--- config.mk ---
export PLATFORM = asap7
export DESIGN_NAME = usb_stream_buf
export DESIGN_NICKNAME = d
export VERILOG_FILES = /design/src/rtl/usb_stream_buf.sv
export SDC_FILE = /design/constraint.sdc
export NUM_CORES = 1
export LEC_CHECK = 0
export BUFFER_PORTS_ARGS = -buffer_cell BUFx2_ASAP7_75t_R
export CORE_MARGIN = 1
export CORE_UTILIZATION = 55
export CORNER = BC
export CTS_CLUSTER_SIZE = 40
export DETAILED_ROUTE_END_ITERATION = 8
export PLACE_DENSITY = 0.86
export SLEW_MARGIN = 0
export SYNTH_ARGS = -nofsm -noshare
export SYNTH_HDL_FRONTEND = slang
export SYNTH_SLANG_ARGS = --single-unit
--- constraint.sdc ---
# times in ps, capacitances in fF
create_clock -name clk_i -period 300 [get_ports clk_i]
set_clock_uncertainty 5 [all_clocks]
set_input_delay 0 -clock clk_i [delete_from_list [all_inputs] [get_ports clk_i]]
set_output_delay 0 -clock clk_i [all_outputs]
set_load 2 [all_outputs]
--- src/rtl/usb_stream_buf.sv ---
// Elastic byte buffer between the USB CDC core and the CPU serial ports: independent TX and RX FIFOs.
// Optional RX->TX loopback is compiled in with `define USB_STREAM_BUF_LOOPBACK_EN.
module usb_stream_buf #(
    parameter int unsigned DEPTH_LOG2 = 4
) (
    input  logic                  clk_i,
    input  logic                  rst_i,
    input  logic                  flush_i,
`ifdef USB_STREAM_BUF_LOOPBACK_EN
    input  logic                  loopback_i,
`endif
    input  logic [7:0]            cpu_tx_data_i,
    input  logic                  cpu_tx_valid_i,
    output logic                  cpu_tx_ready_o,
    output logic [7:0]            usb_tx_data_o,
    output logic                  usb_tx_valid_o,
    input  logic                  usb_tx_ready_i,
    input  logic [7:0]            usb_rx_data_i,
    input  logic                  usb_rx_valid_i,
    output logic                  usb_rx_ready_o,
    output logic [7:0]            cpu_rx_data_o,
    output logic                  cpu_rx_valid_o,
    input  logic                  cpu_rx_ready_i,
    output logic [DEPTH_LOG2:0]   tx_level_o,
    output logic [DEPTH_LOG2:0]   rx_level_o
);
    localparam int unsigned DEPTH = 1 << DEPTH_LOG2;

    typedef logic [DEPTH_LOG2:0] ptr_t;
    localparam ptr_t FULL_LEVEL = ptr_t'(DEPTH);
    localparam ptr_t ONE        = ptr_t'(1);

    logic [7:0] tx_mem [DEPTH];
    logic [7:0] rx_mem [DEPTH];
    ptr_t       tx_wr, tx_rd, rx_wr, rx_rd;
    ptr_t       tx_level, rx_level;
    logic       tx_has_room, tx_has_data, rx_has_room, rx_has_data;
    logic       tx_push, tx_pop, rx_push, rx_pop;
    logic [7:0] tx_push_data, tx_head, rx_head;
    logic       lb;

`ifdef USB_STREAM_BUF_LOOPBACK_EN
    assign lb = loopback_i;
`else
    assign lb = 1'b0;
`endif

    assign tx_level    = tx_wr - tx_rd;
    assign rx_level    = rx_wr - rx_rd;
    // Room is gated by rst_i so ready drops the instant reset asserts.
    assign tx_has_room = (tx_level != FULL_LEVEL) && !rst_i;
    assign rx_has_room = (rx_level != FULL_LEVEL) && !rst_i;
    assign tx_has_data = (tx_level != '0);
    assign rx_has_data = (rx_level != '0);
    assign tx_head     = tx_mem[tx_rd[DEPTH_LOG2-1:0]];
    assign rx_head     = rx_mem[rx_rd[DEPTH_LOG2-1:0]];

    always_comb begin
        rx_push      = usb_rx_valid_i && rx_has_room;
        tx_pop       = usb_tx_ready_i && tx_has_data;
        rx_pop       = cpu_rx_ready_i && rx_has_data;
        tx_push      = cpu_tx_valid_i && tx_has_room;
        tx_push_data = cpu_tx_data_i;
        if (lb) begin
            rx_pop       = rx_has_data && tx_has_room;
            tx_push      = rx_pop;
            tx_push_data = rx_head;
        end
    end

    assign cpu_tx_ready_o = tx_has_room && !lb;
    assign usb_tx_valid_o = tx_has_data;
    assign usb_tx_data_o  = tx_has_data ? tx_head : '0;
    assign usb_rx_ready_o = rx_has_room;
    assign cpu_rx_valid_o = rx_has_data && !lb;
    assign cpu_rx_data_o  = rx_has_data ? rx_head : '0;
    assign tx_level_o     = tx_level;
    assign rx_level_o     = rx_level;

    always_ff @(posedge clk_i or posedge rst_i) begin
        if (rst_i) begin
            tx_wr <= '0;
            tx_rd <= '0;
            rx_wr <= '0;
            rx_rd <= '0;
        end else if (flush_i) begin
            tx_wr <= '0;
            tx_rd <= '0;
            rx_wr <= '0;
            rx_rd <= '0;
        end else begin
            if (tx_push) tx_wr <= tx_wr + ONE;
            if (tx_pop)  tx_rd <= tx_rd + ONE;
            if (rx_push) rx_wr <= rx_wr + ONE;
            if (rx_pop)  rx_rd <= rx_rd + ONE;
        end
    end

    always_ff @(posedge clk_i) begin
        if (tx_push && !flush_i) tx_mem[tx_wr[DEPTH_LOG2-1:0]] <= tx_push_data;
        if (rx_push && !flush_i) rx_mem[rx_wr[DEPTH_LOG2-1:0]] <= usb_rx_data_i;
    end

endmodule
# After elaboration in Yosys (flattened, before gate mapping)
# Memories as Yosys holds them, arrays and structs flattened.
# Index checks and enable logic that the tools add are counted.
word_totals:
  reg_bits: 20
  ram_bits: 256
  out_inout_bits: 30
  word_cells: 44
  memories: 2
op_classes:
  n_addsub: 6
  n_eq_ne: 2
  mux: 14
  reduce_logical: 16
mem_list:
  columns: ["memory", "words", "word_bits", "read_ports", "rd_clocked_by_memory_dff", "wr", "line", "rtl"]
  rows:
  - ["rx_mem", 16, 8, 1, 0, 1, "34", "logic [7:0] rx_mem [DEPTH];"]
  - ["tx_mem", 16, 8, 1, 0, 1, "33", "logic [7:0] tx_mem [DEPTH];"]
ops:
  columns: ["op", "count"]
  rows:
  - ["2-to-1 mux 5 bit", 8]
  - ["adder 5 x 1 -> 5 bit, second input constant", 4]
  - ["2-to-1 mux 8 bit", 2]
  - ["inequality test 5 bit, second input constant", 2]
  - ["nonzero test 5 bit", 2]
  - ["subtractor 5 bit", 2]
  - ["logical AND 1 bit", 8]
  - ["nonzero test 2 bit", 4]
  - ["2-to-1 mux 1 bit", 4]
  - ["zero test 1 bit", 2]

# Depth between registers and ports, before layout
# Gate-level depths: netlist of the first run.
logic_depth:
  depth_word: 7
  depth_mapped: 15
  mapped_depth_nobuf: 11

# Worst setup path after synthesis of the first run
# No wires, ideal clock.
synth_path:
  kind: "reg-to-reg"
  start: "register rx_rd[1]"
  end: "memory rx_mem[13][5]"
  setup_ps: 15.2
  t_arrival_ps: 356.9
  required_ps: 279.8
  slack_ps: -77.1
  path_stages_with_launch: 15
  n_path_buf: 4
  period_less_slack_ps: 377.1
  path_cell_list: "DFFASRHQNx1 > BUFx2 > INVx1 > BUFx2 > FAx1 > INVx1 > FAx1 > OR3x1 > NOR2x2 > INVx1 > OA211x2 > BUFx3 > BUFx3 > NOR2x1 > AO21x1"
synth_between:
  elab_chain_len: 7
synth_lines:
  columns: ["item", "line", "rtl"]
  rows:
  - ["start, declared", "35", "ptr_t tx_wr, tx_rd, rx_wr, rx_rd;"]
  - ["start signal, assigned", "95", "if (rx_pop) rx_rd <= rx_rd + ONE;"]
  - ["subtractor 5 bit", "49", "assign rx_level = rx_wr - rx_rd;"]
  - ["net rx_level_o[2]", "25", "output logic [DEPTH_LOG2:0] rx_level_o"]
  - ["inequality test 5 bit", "52", "assign rx_has_room = (rx_level != FULL_LEVEL) && !rst_i;"]
  - ["logical AND 1 bit", "52", null]
  - ["logical AND 1 bit", "59", "rx_push = usb_rx_valid_i && rx_has_room;"]
  - ["logical AND 1 bit", "101", "if (rx_push && !flush_i) rx_mem[rx_wr[DEPTH_LOG2-1:0]] <= usb_rx_data_i;"]
  - ["2-to-1 mux 1 bit", "101", null]
  - ["2-to-1 mux 1 bit (not written as such)", "101", null]
  - ["end, declared", "34", null]
# The timed path passes the listed nets, and every way through them passes these cells.

# Final worst setup path of the first run
layout_path:
  start: "register tx_rd[0]"
  end: "output usb_tx_data_o[7]"
layout_between:
  elab_chain_len: 3
  elab_cells_between_ends: 4
layout_lines:
  columns: ["item", "line", "rtl"]
  rows:
  - ["start, declared", "35", null]
  - ["start signal, assigned", "93", "if (tx_pop) tx_rd <= tx_rd + ONE;"]
  - ["subtractor 5 bit", "48", "assign tx_level = tx_wr - tx_rd;"]
  - ["nonzero test 5 bit", "53", "assign tx_has_data = (tx_level != '0);"]
  - ["2-to-1 mux 8 bit (*)", "73", "assign usb_tx_data_o = tx_has_data ? tx_head : '0;"]
  - ["end, declared", "15", "output logic [7:0] usb_tx_data_o,"]
# Every way passes the cells marked *; elsewhere a longest branch is shown, timed or not.

==> flow_summary.yaml, run 1 <==
run_status:
  outcome: "finished with violations"
  violations: "negative setup slack"
clocking:
  cts.sinks: 276
  clockBufferDepth: 3
  cts_tree: "done"
  root_buffer: "BUFx4"
  clock_latency_ps: 78
  cts_buffers: 31
  clk_pin_slew_ps: 13
  cts_max_level: 1
critical_path:
  cp_num_cells: 10
  reg2reg_from: "tx_rd[0]"
  path_buf_inv: 3
  timing.rr.end: "tx_wr[2]"
  cp_slowest_stage_delay_ps: 57
  rr_worst_depth: 13
  crit_family: "compound AO/OA/AOI/OAI gates"
  critPathCapture: "usb_tx_data_o[7]"
  startpoint_type: "flip-flop"
  worstSetupPathType: "flip-flop to output port"
  cp_common_cell: "AND2x2"
  r2r_setup_slack_ps: -23
  critPathRequiredTime_ps: 295
  crit_slowest_cell: "DFFASRHQNx1"
  cp.arrival_ps: 329
  crit_start: "tx_rd[0]"
  worst-path-max-fanout: 5
  crit_path_cell_trace: "INVx6, AND2x4, FAx1, AND2x2, AO221x1, AND2x2, OA211x2, INVx4, OA21x2, BUFx3"
  cp-end-kind: "output port"
timing:
  finalMaxSlewViolations: 0
  period_share: 1.11
  rsz0062_at_grt: "yes"
  setup_ws_ps: -33.8
  max_slew_margin: 0.622
  fin_tns_setup_ps: -3637
  setup_viol: 279
  min_period_ps: 334
  hold_viol: 0
  worst_slew_pin_slew_ps: 121
  fmax_mhz: 3000
yosys:
  synth_top_area_frac: 0.359
  synth_ff_type: "DFFHQNx1"
  ys_seq_area_frac: 0.395
  synth.yosys.warnings: 1
  synth_seq_cells: 276
  synth_area_um2: 208
  yosysMostFrequentCell: "DFFHQNx1"
  asyncSetResetFlopFracSynth: 0.0725
  postSynthCellCount: 1674
  avgSynthCellArea_um2: 0.124
  synth_cell_types: 40
  netlist_top_cells_count: "256 x DFFHQNx1, 254 x OA21x2, 247 x NAND2x1, 189 x INVx1, 166 x OR3x1"
  yosysTopAreaCell: "DFFHQNx1"
  ys_top_cells_by_area: "DFFHQNx1 36%, OA21x2 12%, NAND2x1 10%"
place:
  routabilityCongestion: 0.570
  portBuffers: 52
  place_inst: 1816
  placed_area_um2: 214
  dp_hpwl_um: 2700
finish:
  final_cell_area_um2: 243
  finalNonFillerCells: 2046
  antenna-diode-count: 0
  utilization: 0.654
  drive_gt1_frac: 0.486
  syn_to_final_growth_pct: 16.7
  fin_nets: 1911
floorplan:
  die_w_um: 21.5
  fp.dieH_um: 21.5
  io_pins: 53
  core_area_um2: 372
  start_util: 0.560
  dieArea_um2: 460
  rows: 71
pwr:
  power.density_nw_per_um2: 18000
  power.leakage_uw: 0.183
  peakVddDrop_uv: 5760
grt:
  grt_pass1_wl_um: 6910
  grt_pass1_vias: 13600
  grt_max_degree: 122
  grtUsageTotal: 0.114
  grt_overflow: 0
drt:
  wl_m2_um: 1600
  wl_m4_um: 743
  drcViolationCount: 0
  drt-pass1-iter-count: 4
  drt_iter0_drc: 352
  routed_wl_um: 4830
  vias: 15900
  route.m3.wl_um: 2390
  wl_per_cell_um: 2.36
  vias_per_cell: 7.76
  ant_nets: 0
worst_hold_path:
  hold_start: "cpu_tx_data_i[1]"
  min_path_type: "input pin to flip-flop"
flow_run:
  drv_cap: 0
[power by group]
group	switching, uW	internal, uW	total [uW]
sequential	98.2	1570	1660
clock	496	566	1060
combinational	752	886	1640
[metal layers]
| layer | track usage | part of all wire | vias to the layer above |
|---|---|---|---|
| M3 | 0.234 | 0.50 | 1343 |
| M6 | 0 | 0 | 0 |
| M5 | 0.0157 | 0.018 | 0 |
| M7 | 0 | 0 | - |
| M1 | - | - | 5965 |
| M2 | 0.284 | 0.33 | 8467 |
| M4 | 0.0196 | 0.15 | 106 |
[per-stage QoR]
| step | power (uW) | setup WS [ps] | hold slack (ps) |
|---|---|---|---|
| after detailed placement | 3040 | -10.2 | 12.2 |
| after CTS | 4210 | -32.0 | 0.0766 |
| final | 4360 | -33.8 | 2.52 |
| after global placement | 3030 | -7.93 | 12.1 |
| after global routing | 4460 | -47.4 | 0.930 |
| after floorplan | 2830 | -32.1 | -1.42 |
[flip-flops by register name, summed over array words and instances, names as in the netlist]
register / flops
tx_rd: 5
rx_wr: 5
tx_wr: 5
rx_mem: 128
tx_mem: 128
rx_rd: 5
[layout make-up]
class	count	area [um^2]
fill	1519	129
multi-input combinational	1062	111
sequential	276	82.2
timing repair buffer	297	28.5
inverter	196	9.00
clock buffer	50	6.94
tap	142	4.14
tie	20	0.875
clock inverter	2	0.146
timing repair inverter	1	0.0583
[kinds of logic after synthesis]
family | synth area share
AOI/OAI and AO/OA | 0.246
xor gates and xnor gates | 0.0126
adders and majority gates | 0.00420
buffers and inverters | 0.102
DFF | 0.395
other | 0.000210
and+or+nand+nor | 0.240
[layout by cell type, fill, tap and decap left out, types with 20 or more instances in the layout]
cell | netlist | routed
DFFHQNx1 | 256 | 256
AO21x1 | 65 | 44
BUFx3 | 24 | 91
NAND2x2 | 1 | 83
OR3x1 | 166 | 166
OA21x2 | 254 | 254
BUFx2 | 89 | 156
INVx1 | 189 | 185
AND3x1 | 55 | 54
OA211x2 | 117 | 117
DFFASRHQNx1 | 20 | 20
BUFx8 | 0 | 30
NOR2x2 | 13 | 24
AND2x2 | 31 | 23
TIEHIx1 | 1 | 20
AO21x2 | 9 | 30
NAND2x1 | 247 | 166
BUFx6f | 24 | 51
[worst min path at each step]
stage / end / slack (ps) / depth (start not counted)
after floorplan: rx_mem[13][6] / -1 / 1
after global placement: tx_wr[0] / 12 / 2
after detailed placement: tx_wr[0] / 12 / 2
after CTS: tx_mem[7][7] / 0.08 / 6
after global routing: tx_mem[7][5] / 0.9 / 6
final: tx_mem[7][1] / 3 / 6
[tightest hold or removal path, delay by kind of cell]
| family | cells | cell delay [ps] |
|---|---|---|
| compound gates | 1 | 22 |
| buf+inv | 5 | 74 |
[timing repair]
action                     CTS  global route
hold endpoints to repair   296             1
pin swaps                   60            58
setup buffers               20            30
gates cloned                 2            24
setup endpoints to repair  113           282
hold buffers               104             1
gates resized for setup     54           147
Power figures use the tool's default switching activity.
==> run 2: changes to the inputs <==
ABC_AREA = 1   (was unset)
CELL_PAD_IN_SITES_DETAIL_PLACEMENT = 0   (was unset)
CELL_PAD_IN_SITES_GLOBAL_PLACEMENT = 2   (was unset)
CORE_UTILIZATION = 39   (was 55)
PLACE_DENSITY = 0.89   (was 0.86)
==> run 2 against run 1 <==
The run still ends with negative setup slack unresolved. Largest power group is now combinational cells. Critical path type unchanged. Largest cell class unchanged. Cell count increased by 21%. Sequential share of layout area decreased by 8.3 points. First-iteration DRC count increased by 1.4%. Area after synthesis increased by 27%. Die area increased by 71%. Critical endpoint is now cpu_rx_data_o[5]. Clock-buffer cell count decreased by 24. Clock power increased by 7%. Routed wire length increased by 33%. Sequential power decreased by 3%. Maximum frequency decreased by 2.5%.
==> flow_summary.yaml, run 2 <==
timing:
  setup_ws_ps: -42.5
  min_period_ps: 342
  hold_viol: 0
  fmax_mhz: 2920
  worst_slew_pin_slew_ps: 188
  setup_viol: 211
  rsz0062_at_grt: "yes"
  fin_tns_setup_ps: -4027
  finalMaxSlewViolations: 0
  period_share: 1.14
  max_slew_margin: 0.411
yosys:
  asyncSetResetFlopFracSynth: 0.0725
  synth.yosys.warnings: 1
  synth_seq_cells: 276
  postSynthCellCount: 2044
  synth_cell_types: 37
  synth_top_area_frac: 0.283
  synth_ff_type: "DFFHQNx1"
  ys_seq_area_frac: 0.312
  synth_area_um2: 264
  yosysTopAreaCell: "DFFHQNx1"
  avgSynthCellArea_um2: 0.129
  ys_top_cells_by_area: "DFFHQNx1 28%, OAI21x1 15%, NAND3x1 10%"
  netlist_top_cells_count: "332 x OAI21x1, 312 x INVx1, 256 x DFFHQNx1, 239 x NAND2x1, 235 x AO21x1"
  yosysMostFrequentCell: "OAI21x1"
clocking:
  clockBufferDepth: 3
  cts.sinks: 276
  root_buffer: "BUFx8"
  cts_max_level: 1
  cts_buffers: 17
  clock_latency_ps: 68
  clk_pin_slew_ps: 18
  cts_tree: "done"
floorplan:
  die_w_um: 28.0
  core_area_um2: 673
  io_pins: 53
  fp.dieH_um: 28.0
  dieArea_um2: 785
  start_util: 0.392
  rows: 96
drt:
  drt_iter0_drc: 357
  vias_per_cell: 7.31
  drt-pass1-iter-count: 4
  routed_wl_um: 6400
  wl_per_cell_um: 2.59
  ant_nets: 0
  drcViolationCount: 0
  vias: 18100
finish:
  nFillCells: 3135
  drive_gt1_frac: 0.307
  utilization: 0.478
  syn_to_final_growth_pct: 21.8
  final_common_cell: "OAI21x1"
  antenna-diode-count: 0
  multi_input_area_um2: 169
  fin_nets: 2244
  layout_common_cells: "332 x OAI21x1, 307 x INVx1, 256 x DFFHQNx1"
  regArea_um2: 82.2
  finalNonFillerCells: 2469
grt:
  grt_pass1_wl_um: 9640
  grtUsageTotal: 0.0959
  grt_busiest_layer: "M2"
  grt_pass1_vias: 16500
  grtUsagem4: 0.0146
  grt_max_degree: 69
  grtUsagem2: 0.237
  grt_overflow: 0
  m3_usage: 0.201
place:
  place_inst: 2303
  routabilityCongestion: 0.562
  portBuffers: 52
  dp_hpwl_um: 4040
critical_path:
  cp.arrival_ps: 337
  path_buf_inv: 5
  reg2reg_from: "rx_wr[0]"
  cp-end-kind: "output port"
  crit_slowest_cell: "DFFASRHQNx1"
  crit_path_cell_trace: "INVx2, NOR2x2, FAx1, INVx1, FAx1, AO21x1, AO21x1, NOR3x1, BUFx3, NAND2x2, BUFx6f, OA21x2, OA21x2, BUFx3"
  cp_slowest_stage_delay_ps: 46
  crit_start: "rx_wr[0]"
  crit_family: "buffers and inverters"
  startpoint_type: "flip-flop"
  critPathRequiredTime_ps: 295
  worstSetupPathType: "flip-flop to output port"
  worst-path-max-fanout: 7
flow_run:
  drv_cap: 0
pwr:
  power.density_nw_per_um2: 15900
  peakVddDrop_uv: 7450
  totalPowerFinal_uw: 5120
  power.leakage_uw: 0.228
worst_hold_path:
  min_path_type: "input pin to asynchronous set/reset pin"
run_status:
  outcome: "finished with violations"
  violations: "negative setup slack"
run 2: routing by layer:
layer / routed length, um / vias to the layer above / part of all wire
M3: 3280 / 893 / 0.51
M7: 0 / - / 0
M4: 555 / 86 / 0.087
M2: 2460 / 10300 / 0.38
M5: 96 / 0 / 0.015
M1: - / 6734 / -
M6: 0 / 0 / 0
run 2: final timing paths:
| kind | slack, ps | cells after the start | to |
|---|---|---|---|
| setup / recovery | -42 | 14 | cpu_rx_data_o[5] |
| hold / removal | 3 | 6 | rx_wr[3] |
| setup reg to reg | -31 | 16 | rx_mem[13][7] |
| hold reg to reg | 37 | 3 | tx_mem[8][4] |
| max in group asynchronous | 259 | 6 | tx_wr[3] |
| min in group clk_i | 5 | 3 | rx_mem[6][6] |
run 2: report_power, final:
| group | internal, uW | total [uW] | switching, uW |
|---|---|---|---|
| sequential | 1540 | 1610 | 64.2 |
| combinational | 1110 | 2390 | 1270 |
| clock | 600 | 1130 | 526 |
run 2: logic make-up (layout without fill, tap and decap cells):
| group | count (synthesis) | in the layout | synth area share |
|---|---|---|---|
| AOI/OAI and AO/OA | 636 | 636 | 0.255 |
| and+or+nand+nor | 609 | 610 | 0.302 |
| buffers and inverters | 501 | 665 | 0.118 |
| DFF | 276 | 276 | 0.312 |
| xor gates and xnor gates | 18 | 18 | 0.0111 |
| adders and majority gates | 3 | 3 | 0.00232 |
| other | 1 | 20 | 0.000166 |
run 2: worst min-delay path, stage by stage:
cell and delay (ps):
BUFx2 11, BUFx2 13, BUFx2 17, BUFx2 14
INVx1 16, BUFx3 25
run 2: timing repair:
action                                  in CTS  in global routing
endpoints found under the setup margin     198                269
resized for setup                          217                140
cloned                                      17                  8
setup buffers                               32                 26
endpoints found under the hold margin      221                  0
pin swaps                                  124                100
hold buffers                                66                  0
run 2: per-stage QoR:
stage / setup slack [ps] / hold WS (ps) / instance area [um^2]
4_1_cts: -45.2 / 0.731 / 307
2_1_floorplan: -57.8 / 3.43 / 269
6_report: -42.5 / 2.52 / 322
3_3_place_gp: -21.4 / 26.2 / 274
5_1_grt: -57.3 / 2.96 / 322
3_5_place_dp: -24.7 / 26.3 / 274
run 2: final cells by class:
| cell class | instances | share of cell area |
|---|---|---|
| tie cells | 20 | 0.00272 |
| clock buffers | 26 | 0.0200 |
| multi-input cells | 1267 | 0.527 |
| flip-flops and latches | 276 | 0.256 |
| clock inverters | 3 | 0.000816 |
| well taps | 241 | 0.0219 |
| repair buffers | 314 | 0.127 |
| inverters | 322 | 0.0448 |
==> run 3: changes to the inputs <==
CORE_MARGIN = 2.5   (was 1)
RECOVER_POWER = 25   (was unset)
SKIP_LAST_GASP = 1   (was unset)
==> run 3 against run 2 <==
The flow still finishes with violations (negative setup slack). Largest power group unchanged. Register-to-register slack got worse by 16 ps. Hold slack improved by 1.0 ps. Worst setup slack worse by 14 ps. Cell area fell by 5.2%. Via count grew 1.7%. Core utilization decreased by 2.0 points. Sequential share of layout area is 1.4 points higher. Maximum frequency is 4.0% lower.
==> flow_summary.yaml, run 3 (synthesis results as in run 2) <==
run_status:
  outcome: "finished with violations"
  violations: "negative setup slack"
grt:
  grt_overflow: 0
  grt_max_degree: 69
  grt_pass1_vias: 16600
  grtUsageTotal: 0.0781
  grt_pass1_wl_um: 9620
drt:
  ant_nets: 0
  route.m3.wl_um: 3270
  wl_per_cell_um: 2.61
  drt_iter0_drc: 315
  routed_wl_um: 6520
  drt-pass1-iter-count: 4
  vias: 18400
  vias_per_cell: 7.36
  wl_m2_um: 2520
  wl_m4_um: 616
  drcViolationCount: 0
critical_path:
  worstSetupPathType: "flip-flop to output port"
  cp.arrival_ps: 352
  crit_family: "buffers and inverters"
  crit_slowest_cell: "DFFASRHQNx1"
  path_buf_inv: 4
  worst-path-max-fanout: 68
  critPathRequiredTime_ps: 295
  cp-end-kind: "output port"
  r2r_setup_slack_ps: -48
  crit_path_cell_trace: "BUFx5, INVx2, BUFx6f, AO21x1, AO21x1, AO21x1, NAND2x1, OA21x2, OA21x2, BUFx6f"
  startpoint_type: "flip-flop"
  cp_common_cell: "AO21x1"
  cp_slowest_stage_delay_ps: 50
floorplan:
  start_util: 0.396
  io_pins: 53
  fp.dieH_um: 31.0
  core_area_um2: 666
  rows: 95
  dieArea_um2: 962
  die_w_um: 31.0
pwr:
  comb_power_share: 0.453
  power_frac_seq: 0.314
  switching_share: 0.360
  power.density_nw_per_um2: 16800
  internal-power_uw: 3270
  clkPwrFrac: 0.233
  p_sw_uw: 1840
  power.leakage_uw: 0.211
  peakVddDrop_uv: 7600
timing:
  worst_slew_pin_slew_ps: 167
  fmax_mhz: 2800
  setup_ws_ps: -56.8
  max_slew_margin: 0.479
  min_period_ps: 357
  rsz0062_at_grt: "yes"
  period_share: 1.19
  finalMaxSlewViolations: 0
  hold_viol: 0
  setup_viol: 201
worst_hold_path:
  min_path_type: "input pin to flip-flop"
clocking:
  cts_tree: "done"
  cts.sinks: 276
  clock_latency_ps: 69
  cts_max_level: 1
  root_buffer: "BUFx8"
  clk_pin_slew_ps: 13
  cts_buffers: 18
  clockBufferDepth: 3
finish:
  syn_to_final_growth_pct: 15.6
  finalNonFillerCells: 2496
  layout_common_cells: "332 x OAI21x1, 307 x INVx1, 256 x DFFHQNx1"
  utilization: 0.458
  final_common_cell: "OAI21x1"
  drive_gt1_frac: 0.264
  antenna-diode-count: 0
  fin_nets: 2272
place:
  routabilityCongestion: 0.567
  dp_hpwl_um: 4120
  portBuffers: 52
  place_inst: 2294
flow_run:
  drv_cap: 0
[run 3: cell count changes in the layout (fill, tap and decap cells not counted), moves of 2 or more]
| cell | delta |
|---|---|
| NAND3x1 | +117 |
| NAND3x2 | -117 |
| BUFx2 | +35 |
| BUFx6f | +33 |
| BUFx12f | -27 |
| BUFx3 | -11 |
| BUFx24 | -3 |
| BUFx4 | -2 |
| INVx4 | +2 |
| NAND2x2 | -2 |
[run 3: layer usage]
layer	track usage	up-vias	part of all wire
M7	0	-	0
M6	0	0	0
M5	0.00949	0	0.017
M4	0.0175	93	0.095
M3	0.163	971	0.50
M2	0.187	10400	0.39
M1	-	6905	-
[run 3: stage by stage]
stage / total power, uW / TNS, ps / setup WS [ps] / hold slack [ps] / instance area, um^2
after floorplan: 3220 / -7750 / -57.8 / 3.43 / 269
after global placement: 3620 / -2685 / -22.8 / 24.3 / 274
after detailed placement: 3630 / -3444 / -27.0 / 24.4 / 274
after CTS: 4990 / -5598 / -54.6 / 0.826 / 295
after global routing: 5250 / -9559 / -63.6 / 0.832 / 305
final: 5110 / -6794 / -56.8 / 3.56 / 305
[run 3: power groups by stage]
| stage | clock network (uW) | registers (uW) | logic, uW |
|---|---|---|---|
| floorplan | 0 | 1640 | 1580 |
| global placement | 0 | 1650 | 1970 |
| detailed placement | 0 | 1650 | 1970 |
| CTS | 1200 | 1610 | 2190 |
| global route | 1230 | 1610 | 2410 |
| finish | 1190 | 1610 | 2320 |
[run 3: final timing paths]
check,from,end,cells past startpoint
worst max-delay path,rx_rd[0],cpu_rx_data_o[5],10
max in group asynchronous,rst_i,rx_rd[3],7
min in group asynchronous,rst_i,rx_wr[1],7
worst max register to register,rx_wr[0],rx_mem[3][2],17
worst min-delay path,cpu_rx_ready_i,rx_rd[1],7
worst min register to register,tx_mem[10][0],tx_mem[10][0],3
[run 3: worst register-to-register path, stage by stage (launching register included)]
cell         delay, ps
DFFASRHQNx1         46
INVx2               12
NOR2x2              10
FAx1                18
INVx1               17
FAx1                42
AO21x1              21
AO21x1              18
NOR3x1              12
BUFx3               16
BUFx3               12
AOI21x1              9
BUFx6f              15
NAND3x2             18
BUFx6f              24
BUFx12f             21
OAI21x1             10
NAND2x1             10
[run 3: layout make-up]
type	count	area, um^2
clock buffers	26	6.66
clock inverters	6	0.831
fillers	3301	361
inverters	322	14.4
multi-input cells	1266	154
flip-flops and latches	276	82.2
well taps	238	6.94
tie cells	20	0.875
repair buffers	342	39.0
[run 3: timing repair]
| item | in CTS | in global routing |
|---|---|---|
| pin swaps | 138 | 61 |
| resized for setup | 84 | 111 |
| setup buffers | 17 | 41 |
| endpoints found under the hold margin | 268 | 4 |
| gates cloned | 11 | 7 |
| endpoints found under the setup margin | 192 | 281 |
| hold buffers | 101 | 1 |
